File: src/rtl/sccb_slave.sv
// SCCB/I2C target: decodes 3-phase writes and 2-phase reads, drives SDA low only,
// and exposes a strobe-based register-file interface.
module sccb_slave #(
    parameter logic [6:0] DEV_ADDR = 7'h30,
    parameter bit         AUTO_INC = 1'b0
) (
    input  logic       clk,
    input  logic       reset_n,
    input  logic       scl_in,
    input  logic       sda_in,
    output logic       sda_oe,
    output logic [7:0] reg_addr,
    output logic [7:0] reg_wdata,
    output logic       reg_we,
    output logic       reg_re,
    input  logic [7:0] reg_rdata,
    output logic       busy
);
    localparam int unsigned BYTE_W = 8;
    localparam int unsigned CNT_W  = 4;
    localparam logic [CNT_W-1:0] LAST_BIT = CNT_W'(7);
    localparam logic [CNT_W-1:0] ACK_SLOT = CNT_W'(8);

    typedef enum logic [3:0] {
        IDLE, DEV, DEV_ACK, REG, REG_ACK, WR, WR_ACK, RD, RD_ACK, IGNORE, WAIT_STOP
    } state_t;

    state_t              state, state_nxt;
    logic                scl_s1, scl_s2, scl_d, sda_s1, sda_s2, sda_d;
    logic                scl_rise, scl_fall, start_cond, stop_cond;
    logic [CNT_W-1:0]    bit_cnt, bit_cnt_nxt;
    logic [BYTE_W-1:0]   shift, shift_nxt, byte_in;
    logic [1:0]          load_pipe, load_nxt;
    logic                sda_oe_nxt, reg_we_nxt, reg_re_nxt, busy_nxt;
    logic [BYTE_W-1:0]   reg_addr_nxt, reg_wdata_nxt;

    // Two-flop synchronisers plus one delay stage for edge detection; idle bus reads high
    always_ff @(posedge clk or negedge reset_n) begin
        if (!reset_n) begin
            {scl_s1, scl_s2, scl_d} <= 3'b111;
            {sda_s1, sda_s2, sda_d} <= 3'b111;
        end else begin
            {scl_s1, scl_s2, scl_d} <= {scl_in, scl_s1, scl_s2};
            {sda_s1, sda_s2, sda_d} <= {sda_in, sda_s1, sda_s2};
        end
    end

    // Bus events; conditions need SCL stable high so simultaneous SCL/SDA changes count as data
    assign scl_rise   = scl_s2 & ~scl_d;
    assign scl_fall   = ~scl_s2 & scl_d;
    assign start_cond = scl_s2 & scl_d & sda_d & ~sda_s2;
    assign stop_cond  = scl_s2 & scl_d & ~sda_d & sda_s2;
    assign byte_in    = {shift[BYTE_W-2:0], sda_s2};

    // State register
    always_ff @(posedge clk or negedge reset_n) begin
        if (!reset_n) state <= IDLE;
        else          state <= state_nxt;
    end

    // Next-state and next-output logic
    always_comb begin
        state_nxt     = state;
        bit_cnt_nxt   = bit_cnt;
        shift_nxt     = shift;
        load_nxt      = {load_pipe[0], 1'b0};
        sda_oe_nxt    = sda_oe;
        reg_addr_nxt  = reg_addr;
        reg_wdata_nxt = reg_wdata;
        reg_we_nxt    = 1'b0;
        reg_re_nxt    = 1'b0;
        busy_nxt      = busy;

        if (AUTO_INC && reg_we) reg_addr_nxt = reg_addr + 8'd1;

        if (stop_cond) begin
            state_nxt   = IDLE;
            sda_oe_nxt  = 1'b0;
            busy_nxt    = 1'b0;
            bit_cnt_nxt = '0;
            load_nxt    = '0;
        end else if (start_cond) begin
            state_nxt   = DEV;
            sda_oe_nxt  = 1'b0;
            bit_cnt_nxt = '0;
            load_nxt    = '0;
        end else begin
            case (state)
                DEV, REG, WR: begin
                    if (scl_rise && bit_cnt < ACK_SLOT) begin
                        shift_nxt   = byte_in;
                        bit_cnt_nxt = bit_cnt + CNT_W'(1);
                        if (bit_cnt == LAST_BIT && state == REG) reg_addr_nxt = byte_in;
                        if (bit_cnt == LAST_BIT && state == WR) begin
                            reg_wdata_nxt = byte_in;
                            reg_we_nxt    = 1'b1;
                        end
                    end else if (scl_fall && bit_cnt == ACK_SLOT) begin
                        sda_oe_nxt = 1'b1;
                        if (state == REG)     state_nxt = REG_ACK;
                        else if (state == WR) state_nxt = WR_ACK;
                        else if (shift[7:1] == DEV_ADDR) begin
                            state_nxt = DEV_ACK;
                            busy_nxt  = 1'b1;
                        end else begin
                            state_nxt  = IGNORE;
                            sda_oe_nxt = 1'b0;
                            busy_nxt   = 1'b0;
                        end
                    end
                end
                DEV_ACK, REG_ACK, WR_ACK: begin
                    // Entered with bit_cnt at the ACK slot; its rising edge wraps the counter
                    if (scl_rise) bit_cnt_nxt = '0;
                    else if (scl_fall && bit_cnt == '0) begin
                        sda_oe_nxt = 1'b0;
                        if (state != DEV_ACK || !shift[0]) begin
                            state_nxt = (state == DEV_ACK) ? REG : WR;
                        end else begin
                            state_nxt  = RD;
                            reg_re_nxt = 1'b1;
                            load_nxt   = 2'b01;
                        end
                    end
                end
                RD: begin
                    if (load_pipe[1]) begin
                        shift_nxt   = reg_rdata;
                        sda_oe_nxt  = ~reg_rdata[7];
                        bit_cnt_nxt = '0;
                    end else if (scl_rise && bit_cnt < ACK_SLOT) begin
                        bit_cnt_nxt = bit_cnt + CNT_W'(1);
                    end else if (scl_fall) begin
                        if (bit_cnt == ACK_SLOT) begin
                            sda_oe_nxt = 1'b0;
                            state_nxt  = RD_ACK;
                        end else begin
                            shift_nxt  = {shift[BYTE_W-2:0], 1'b0};
                            sda_oe_nxt = ~shift[6];
                        end
                    end
                end
                RD_ACK: begin
                    // shift[0] holds the master's ACK (0) / NACK (1)
                    if (scl_rise) begin
                        shift_nxt[0] = sda_s2;
                        bit_cnt_nxt  = '0;
                    end else if (scl_fall && bit_cnt == '0) begin
                        if (shift[0]) state_nxt = WAIT_STOP;
                        else begin
                            state_nxt  = RD;
                            reg_re_nxt = 1'b1;
                            load_nxt   = 2'b01;
                            if (AUTO_INC) reg_addr_nxt = reg_addr + 8'd1;
                        end
                    end
                end
                default: ;
            endcase
        end
    end

    // Registered datapath and outputs
    always_ff @(posedge clk or negedge reset_n) begin
        if (!reset_n) begin
            bit_cnt   <= '0;
            shift     <= '0;
            load_pipe <= '0;
            sda_oe    <= 1'b0;
            reg_addr  <= '0;
            reg_wdata <= '0;
            reg_we    <= 1'b0;
            reg_re    <= 1'b0;
            busy      <= 1'b0;
        end else begin
            bit_cnt   <= bit_cnt_nxt;
            shift     <= shift_nxt;
            load_pipe <= load_nxt;
            sda_oe    <= sda_oe_nxt;
            reg_addr  <= reg_addr_nxt;
            reg_wdata <= reg_wdata_nxt;
            reg_we    <= reg_we_nxt;
            reg_re    <= reg_re_nxt;
            busy      <= busy_nxt;
        end
    end

endmodule

File: config.mk
export PLATFORM = asap7
export DESIGN_NAME = sccb_slave
export DESIGN_NICKNAME = d
export VERILOG_FILES = /design/src/rtl/sccb_slave.sv
export SDC_FILE = /design/constraint.sdc
export NUM_CORES = 1
export LEC_CHECK = 0
export BUFFER_PORTS_ARGS = -buffer_cell BUFx3_ASAP7_75t_R
export CORE_ASPECT_RATIO = 0.7
export CORE_MARGIN = 1.5
export CORE_UTILIZATION = 29
export CORNER = TC
export DETAILED_ROUTE_END_ITERATION = 16
export PLACE_DENSITY = 0.54
export SLEW_MARGIN = 20
export SYNTH_ARGS = -nofsm -noshare
export SYNTH_HDL_FRONTEND = slang
export SYNTH_SLANG_ARGS = --single-unit
File: constraint.sdc
# times in ps, capacitances in fF
create_clock -name clk -period 680 [get_ports clk]
set_input_delay 68 -clock clk [delete_from_list [all_inputs] [get_ports clk]]
set_output_delay 68 -clock clk [all_outputs]
set_load 1 [all_outputs]
==> impl_metrics.tcl, run 1 <==
set metrics [dict create \
    grt_max_degree 44 \
    placed_area_sq_um 40.6 \
    synthCells 247 \
    dr_wl_m4_microns 83 \
    setup_viol 0 \
    diodes 0 \
    hold_viol 0 \
    grt_usage 0.0453 \
    vias 2515 \
    syn2layout_area_growth_pct 17.2 \
    drt_iter0_markers 76 \
    fmax_mhz 2770 \
    cts_setup_buffers 0 \
    post-place-ws_ps 322 \
    die_x_microns 16.2 \
    period_share 0.530 \
    power.total_uw 245 \
    crit_type "reg -> reg" \
    ys.flop_type "DFFASRHQNx1" \
    overflow 0 \
    rows 33 \
    power.leakage_uw 0.0309 \
    netlist_top_cells_area "DFFASRHQNx1 (46%), NAND2x1 (7.2%), OA21x2 (5.5%), INVx1 (4.7%), OR3x1 (3.7%)" \
    viasPerCell 6.57 \
    clk_path_buf_depth 2 \
    drive_gt1_frac 0.284 \
    synth-async-reset-ratio 1.00 \
    yosysTopAreaCell "DFFASRHQNx1" \
    path_max_fanout 12 \
    cp.arrival_ps 402 \
    die_h_microns 12.2 \
    power.density_nw_per_um2 5900 \
    critical_path.endpoint_type "register" \
    period_needed_ps 361 \
    layout.nets 328 \
    nFillCells 581 \
    drc 0 \
    synth-seq-cells 43 \
    grt_pass1_vias 2173 \
    wl_m3_microns 283 \
    cts_tree "built" \
    crit_required_ps 721 \
    fin_tns_setup_ps 0 \
    io_buffers 31 \
    maxCapViolCount 0 \
    dp.cells 375 \
    synthesis.area_sq_um 35.4 \
    hold_class "in -> reg" \
    post_drt_wl_per_cell_microns 1.92 \
    cts_root_buffer "BUFx4" \
    clk_pin_slew_ps 26 \
    instances_no_fill 383 \
    htreeDepth 2 \
    critPathLaunchType "register" \
    run_status "finished clean" \
    tightest_slew_ps 142 \
    clk-insertion-delay-late_ps 58 \
    coreArea_sq_um 117 \
    ctsResizeCount 0 \
    wirelength_microns 734 \
    ant_nets 0 \
    gp_congestion 0.579 \
    fin_area_sq_um 41.5 \
    postCtsHoldBufs 0 \
    die_area_sq_um 199 \
    setup_slack_ps 319 \
    start_util 0.302 \
    wl_m2_microns 350 \
    max-slew-margin-rel 0.558 \
    syn_area_per_cell_sq_um 0.143 \
    vdd_drop_max_mv 1.46 \
    clock_skew_ps 4.22 \
    yosysWarnings 1 \
    cts_made_buffers 5 \
    drtPass1Iterations 4 \
    synth.top_cell.area_share 0.460 \
    grt_first_pass_wirelength_microns 1150 \
    io_pins 32 \
    slew_viol_final 0 \
    cts.sinks 43 \
    place_hpwl_microns 546 \
    synth-seq-area-share 0.460 \
    rsz0062_at_grt "false" \
    synth_cell_type_count 36 \
]
[kinds of logic (layout without fill, tap and decap cells)]
family | count (synthesis) | in the layout | synth area share
AND/OR/NAND/NOR | 91 | 91 | 0.251
AO/OA/AOI/OAI | 57 | 57 | 0.181
buffers and inverters | 51 | 79 | 0.0885
flip-flops | 43 | 43 | 0.460
XOR/XNOR | 4 | 4 | 0.0181
other | 1 | 43 | 0.00123
[layout by cell type, fill, tap and decap left out, types with 9 or more instances in the layout]
| master | Yosys | final |
|---|---|---|
| AOI21x1 | 9 | 9 |
| NAND2x1 | 29 | 29 |
| BUFx3 | 1 | 31 |
| OR3x1 | 15 | 15 |
| DFFASRHQNx1 | 43 | 43 |
| OA21x2 | 19 | 19 |
| OA211x2 | 11 | 11 |
| AND3x1 | 12 | 12 |
| NOR2x1 | 9 | 9 |
| TIEHIx1 | 1 | 43 |
| INVx1 | 38 | 38 |
[worst max-delay path, stage by stage (launching register included)]
cell	delay, ps
DFFASRHQNx1	114
NOR2x1	34
AND3x1	37
OA211x2	48
OR3x1	62
AND3x1	34
NOR2x1	11
[layout make-up]
type,instances,area [sq um],share of cell area
tie cells,43,1.88,0.0453
inverters,40,1.82,0.0439
clock buffers,7,0.860,0.0207
clock inverters,1,0.0875,0.00211
well taps,66,1.92,0.0463
repair buffers,31,2.71,0.0653
flip-flops and latches,43,16.3,0.392
multi-input cells,152,16.0,0.384
[flip-flops by register name, summed over array words and instances (netlist names)]
register,flops
reg_we,1
sda_d,1
scl_s2,1
load_pipe,2
sda_s1,1
busy,1
sda_oe,1
sda_s2,1
reg_wdata,8
state,4
bit_cnt,4
scl_d,1
shift,8
scl_s1,1
reg_addr,8
[layer usage]
layer,track usage,vias to the layer above,share of wire
M7,0,-,0
M6,0,0,0.0041
M5,0.00995,3,0.018
M4,0.0191,23,0.11
M3,0.0685,185,0.39
M2,0.126,1378,0.48
M1,-,926,-
[where the power goes]
| part | total, uW | internal (uW) | switching, uW |
|---|---|---|---|
| Combinational | 101 | 48.6 | 52.1 |
| Sequential | 95.3 | 68.7 | 26.6 |
| Clock | 49.2 | 23.8 | 25.3 |
| Total | 245 | 141 | 104 |
[metrics by stage]
step | util | hold slack [ps]
final | 0.354 | 5.08
after global placement | 0.346 | 47.0
after floorplan | - | 41.3
after global routing | 0.354 | 2.88
after CTS | 0.354 | 5.38
after detailed placement | 0.346 | 47.7
[Yosys cell counts (2+ instances only)]
library cell  number
OR4x2              2
OR3x1             15
OR4x1              7
XNOR2x2            3
NAND3x1            2
NOR3x2             2
OAI21x1            4
AO21x1             5
BUFx2              4
AND2x2             7
NOR2x1             9
OA21x2            19
NOR3x1             2
NAND2x1           29
BUFx4f             2
AOI21x1            9
BUFx6f             3
OA211x2           11
DFFASRHQNx1       43
AO32x1             5
AND3x1            12
INVx1             38
[worst paths after layout]
path | start | endpoint | slack (ps) | cells after the start
setup reg to reg | state[2]$_DFFE_PN0P_ | shift[0]$_DFFE_PN0P_ | 319 | 6
hold reg to reg | sda_s1$_DFF_PN1_ | sda_s2$_DFF_PN1_ | 46 | 1
min in group asynchronous | reset_n | reg_we$_DFF_PN0_ | 25 | 1
setup / recovery | state[2]$_DFFE_PN0P_ | shift[0]$_DFFE_PN0P_ | 319 | 6
hold / removal | sda_in | sda_s1$_DFF_PN1_ | 5 | 1
max in group asynchronous | reset_n | scl_d$_DFF_PN1_ | 579 | 1
(Power assumes the default switching activity.)
==> inputs of run 2 (changes only) <==
PLACE_DENSITY = 0.56   (was 0.54)
clock period = 314 ps   (was 680 ps; I/O delays follow)
==> run 2 against run 1 <==
Non-clock buffer count up 33. Final cell count up 8.6%. Clock-buffer cell count down 1. Utilization up 2.5 points. Largest power group unchanged. Sequential share of layout area down 2.6 points. First-iteration DRC count up 6.6%. Die area unchanged. Register-to-register slack worse by 310 ps. Worst hold slack worse by 3.1 ps. Critical path type unchanged. Maximum frequency up 18%. Largest cell class unchanged.
==> impl_metrics.tcl, run 2 (synthesis results as in run 1) <==
set metrics [dict create \
    rows 33 \
    start_util 0.302 \
    hold_class "in -> reg" \
    dr_wl_m4_microns 80 \
    io_buffers 31 \
    post-route-util 0.379 \
    path_max_fanout 16 \
    cts.sinks 43 \
    slowest_delay_ps 82 \
    critPathBufInv 1 \
    grt_pass1_vias 2282 \
    clk_path_buf_depth 2 \
    die_x_microns 16.2 \
    cts_tree "built" \
    grt_max_degree 44 \
    viasPerCell 6.27 \
    max-slew-margin-rel 0.534 \
    crit_type "reg -> reg" \
    cts_root_buffer "BUFx4" \
    fmax_mhz 3270 \
    coreArea_sq_um 117 \
    cts_made_buffers 5 \
    vias 2608 \
    wirelength_microns 732 \
    slew_viol_final 0 \
    die_h_microns 12.2 \
    drtPass1Iterations 4 \
    maxCapViolCount 0 \
    grt_usage 0.0454 \
    critPathLaunchType "register" \
    period_share 0.974 \
    cp.arrival_ps 348 \
    clock_skew_ps 3.52 \
    crit_required_ps 356 \
    layout.nets 361 \
    cp_num_cells 5 \
    place_hpwl_microns 565 \
    vdd_drop_max_mv 3.71 \
    rr_worst_depth 5 \
    period_needed_ps 306 \
    crit_chain "INVx5 > OR3x1 > OR5x2 > NOR3x2 > OA21x2" \
    top_regs "reg_addr: 8 flops, reg_wdata: 8 flops, shift: 8 flops" \
    post-place-ws_ps 5.20 \
    power.total_uw 567 \
    clk-insertion-delay-late_ps 58 \
    overflow 0 \
    rsz0062_at_grt "false" \
    gp_congestion 0.551 \
    cp_slowest_cell "DFFASRHQNx1" \
    grt_first_pass_wirelength_microns 1150 \
    post_drt_wl_per_cell_microns 1.76 \
    wl_m2_microns 320 \
    final_common_cell "BUFx3" \
    diodes 0 \
    drt_iter0_markers 81 \
    hold_ws_ps 1.99 \
    setup_viol 0 \
    run_status "finished clean" \
    clk_pin_slew_ps 26 \
    drive_gt1_frac 0.354 \
    die_area_sq_um 199 \
    syn2layout_area_growth_pct 25.4 \
    hold_viol 0 \
    wl_m3_microns 310 \
    critical_path.endpoint_type "register" \
    final_cell_mix "BUFx3 (54), DFFASRHQNx1 (43), TIEHIx1 (43)" \
    htreeDepth 2 \
    path_delay_family "simple AND/OR/NAND/NOR gates" \
    tightest_slew_ps 149 \
    io_pins 32 \
    power.leakage_uw 0.0358 \
    setup_slack_ps 8.27 \
    ant_nets 0 \
    power.density_nw_per_um2 12800 \
    hold_depth 4 \
    drc 0 \
    fin_tns_setup_ps 0 \
]
==> run 2: changes by cell type in the layout (fill, tap and decap cells not counted), sizes merged <==
| cell | before | now |
|---|---|---|
| INV | 41 | 42 |
| BUF | 38 | 70 |
==> run 2: routing by layer <==
layer	vias to the layer above	global-route usage	part of all wire
M1	992	-	-
M2	1416	0.118	0.44
M3	170	0.0754	0.42
M4	26	0.0199	0.11
M5	4	0.0102	0.023
M6	0	0	0.0041
M7	-	0	0
==> run 2: layout make-up <==
class | count | area [sq um]
fill | 596 | 73.0
sequential | 43 | 16.3
multi-input combinational | 152 | 16.0
timing repair buffer | 64 | 5.67
tap | 66 | 1.92
tie | 43 | 1.88
inverter | 40 | 1.82
clock buffer | 6 | 0.685
clock inverter | 2 | 0.190
==> run 2: path summary, 6_finish.rpt <==
path | from | slack [ps] | endpoint
max in group asynchronous | reset_n | 232 | sda_d$_DFF_PN1_
min in group asynchronous | reset_n | 2 | reg_we$_DFF_PN0_
hold reg to reg | scl_s1$_DFF_PN1_ | 45 | scl_s2$_DFF_PN1_
hold / removal | reg_rdata[0] | 2 | shift[0]$_DFFE_PN0P_
setup reg to reg | scl_d$_DFF_PN1_ | 8 | reg_addr[6]$_DFFE_PN0P_
setup / recovery | scl_d$_DFF_PN1_ | 8 | reg_addr[6]$_DFFE_PN0P_
==> run 2: report_power, final <==
group          leakage, uW  internal (uW)  switching (uW)  total [uW]
Sequential         0.00688            149            24.6         173
Combinational       0.0278            138             156         294
Clock              0.00107           43.1            56.8        99.9
==> run 2: worst register-to-register path, stage delays in order, from the launching register on <==
cell and delay (ps):
DFFASRHQNx1 82, INVx5 14, OR3x1 41, OR5x2 72, NOR3x2 45, OA21x2 38
==> run 2: metrics by stage <==
stage | cell area (sq um) | instances
after floorplan | 37.3 | 289
after global placement | 42.6 | 397
after detailed placement | 42.6 | 397
after CTS | 43.8 | 410
after global routing | 44.4 | 416
final | 44.4 | 416
==> run 2: repair_timing <==
item,CTS,global route
setup buffers,0,4
endpoints found under the hold margin,39,2
hold buffers,5,2
resized for setup,0,1
endpoints found under the setup margin,0,13
==> inputs of run 3 (changes only) <==
PLACE_DENSITY = 0.61   (was 0.56)
==> run 3 against run 2 <==
Combinational power increased by 1%. Design area is 0.36% lower. Die area unchanged. Maximum frequency is 0.47% lower. Largest cell class unchanged. Global-route usage is 0.081 points higher. Via count shrank 0.12%. Final cell count did not move. Clock power about the same. Sequential power is essentially flat. Critical endpoint is now state[2]$_DFFE_PN0P_. Flip-flop and latch count did not move. Largest power group unchanged. First-iteration DRC count down 48%. Worst setup slack got worse by 1.4 ps.
==> impl_metrics.tcl, run 3 (synthesis results as in run 1) <==
set metrics [dict create \
    die_area_sq_um 199 \
    layout.nets 361 \
    critPathLaunchType "register" \
    cts.sinks 43 \
    power.density_nw_per_um2 12900 \
    path_max_fanout 5 \
    wirelength_microns 735 \
    die_h_microns 12.2 \
    drt_iter0_markers 42 \
    drive_gt1_frac 0.354 \
    period_share 0.978 \
    run_status "finished clean" \
    hold_viol 0 \
    hold_class "in -> reg" \
    vias 2605 \
    slew_viol_final 0 \
    top_regs "reg_addr: 8 flops, reg_wdata: 8 flops, shift: 8 flops" \
    die_x_microns 16.2 \
    cts_tree "built" \
    io_buffers 31 \
    grt_pass1_vias 2414 \
    grt_first_pass_wirelength_microns 1180 \
    crit_type "reg -> reg" \
    final_cell_mix "BUFx3 (58), DFFASRHQNx1 (43), TIEHIx1 (43)" \
    power.leakage_uw 0.0350 \
    diodes 0 \
    final_common_cell "BUFx3" \
    clock_skew_ps 2.96 \
    drc 0 \
    clk-insertion-delay-late_ps 57 \
    maxCapViolCount 0 \
    hold_ws_ps 2.98 \
    coreArea_sq_um 117 \
    crit_required_ps 356 \
    grt_max_degree 44 \
    nFillCells 630 \
    cts_made_buffers 5 \
    critical_path.endpoint_type "register" \
    clk_pin_slew_ps 25 \
    viasPerCell 6.26 \
    grt_usage 0.0462 \
    tightest_slew_ps 143 \
    max-slew-margin-rel 0.552 \
    drtPass1Iterations 3 \
    setup_viol 0 \
    rsz0062_at_grt "false" \
    place_hpwl_microns 577 \
    post_drt_wl_per_cell_microns 1.77 \
    start_util 0.302 \
    fin_tns_setup_ps 0 \
    vdd_drop_max_mv 3.39 \
    io_pins 32 \
    rows 33 \
    ant_nets 0 \
    period_needed_ps 307 \
    overflow 0 \
    cp.arrival_ps 349 \
    htreeDepth 2 \
    cts_root_buffer "BUFx4" \
    cts_setup_buffers 0 \
    clk_path_buf_depth 2 \
    syn2layout_area_growth_pct 25.0 \
    fmax_mhz 3260 \
    gp_congestion 0.575 \
]
-- run 3: changes by cell type in the layout (fill, tap and decap cells not counted), sizes merged --
cell / change
BUF: +1
INV: -1
-- run 3: cell type report --
type | instances | area (sq um) | area share
flip-flops and latches | 43 | 16.3 | 0.368
multi-input cells | 152 | 16.0 | 0.361
repair buffers | 64 | 5.51 | 0.124
well taps | 66 | 1.92 | 0.0435
tie cells | 43 | 1.88 | 0.0425
inverters | 40 | 1.82 | 0.0412
clock buffers | 7 | 0.787 | 0.0178
clock inverters | 1 | 0.0875 | 0.00198
-- run 3: worst max-delay path: stages, from the launching register on --
cell,delay (ps)
DFFASRHQNx1,80
NAND3x1,43
XNOR2x2,49
AO221x1,35
OA21x2,31
OR4x1,43
OAI21x1,10
-- run 3: metal layers --
metal | global-route usage | wire (microns) | up-vias
M7 | 0 | 0 | -
M6 | 0 | 0 | 0
M5 | 0.00995 | 15 | 0
M4 | 0.0205 | 91 | 19
M3 | 0.0824 | 331 | 161
M2 | 0.113 | 296 | 1433
M1 | - | - | 992
-- run 3: power by group --
group | internal [uW] | switching, uW | total, uW
Clock | 46.8 | 54.0 | 101
Combinational | 141 | 157 | 298
Sequential | 149 | 25.2 | 174
Total | 336 | 236 | 573
-- run 3: repair_timing --
action	CTS	global route
resized for setup	0	1
setup endpoints to repair	0	7
hold endpoints to repair	39	2
hold buffers	5	1
-- run 3: path summary, 6_finish.rpt --
path                                       from                  endpoint  slack (ps)  depth (start not counted)
setup / recovery           state[0]$_DFFE_PN0P_      state[2]$_DFFE_PN0P_           7                          6
hold / removal                     reg_rdata[0]      shift[0]$_DFFE_PN0P_           3                          4
setup reg to reg           state[0]$_DFFE_PN0P_      state[2]$_DFFE_PN0P_           7                          6
hold reg to reg                scl_s1$_DFF_PN1_          scl_s2$_DFF_PN1_          45                          1
max in group asynchronous               reset_n          sda_s2$_DFF_PN1_         217                          3
min in group asynchronous               reset_n  reg_wdata[4]$_DFFE_PN0P_          18                          3
-- run 3: through the flow --
step | setup WS, ps | area [sq um] | util | power, uW | std cells
after floorplan | 15.3 | 37.3 | - | 402 | 289
after detailed placement | 7.68 | 43.0 | 0.366 | 471 | 402
after global routing | 0.460 | 44.3 | 0.377 | 593 | 416
after global placement | 4.18 | 43.0 | 0.366 | 471 | 402
final | 6.84 | 44.3 | 0.377 | 573 | 416
after CTS | 8.70 | 44.2 | 0.376 | 572 | 415
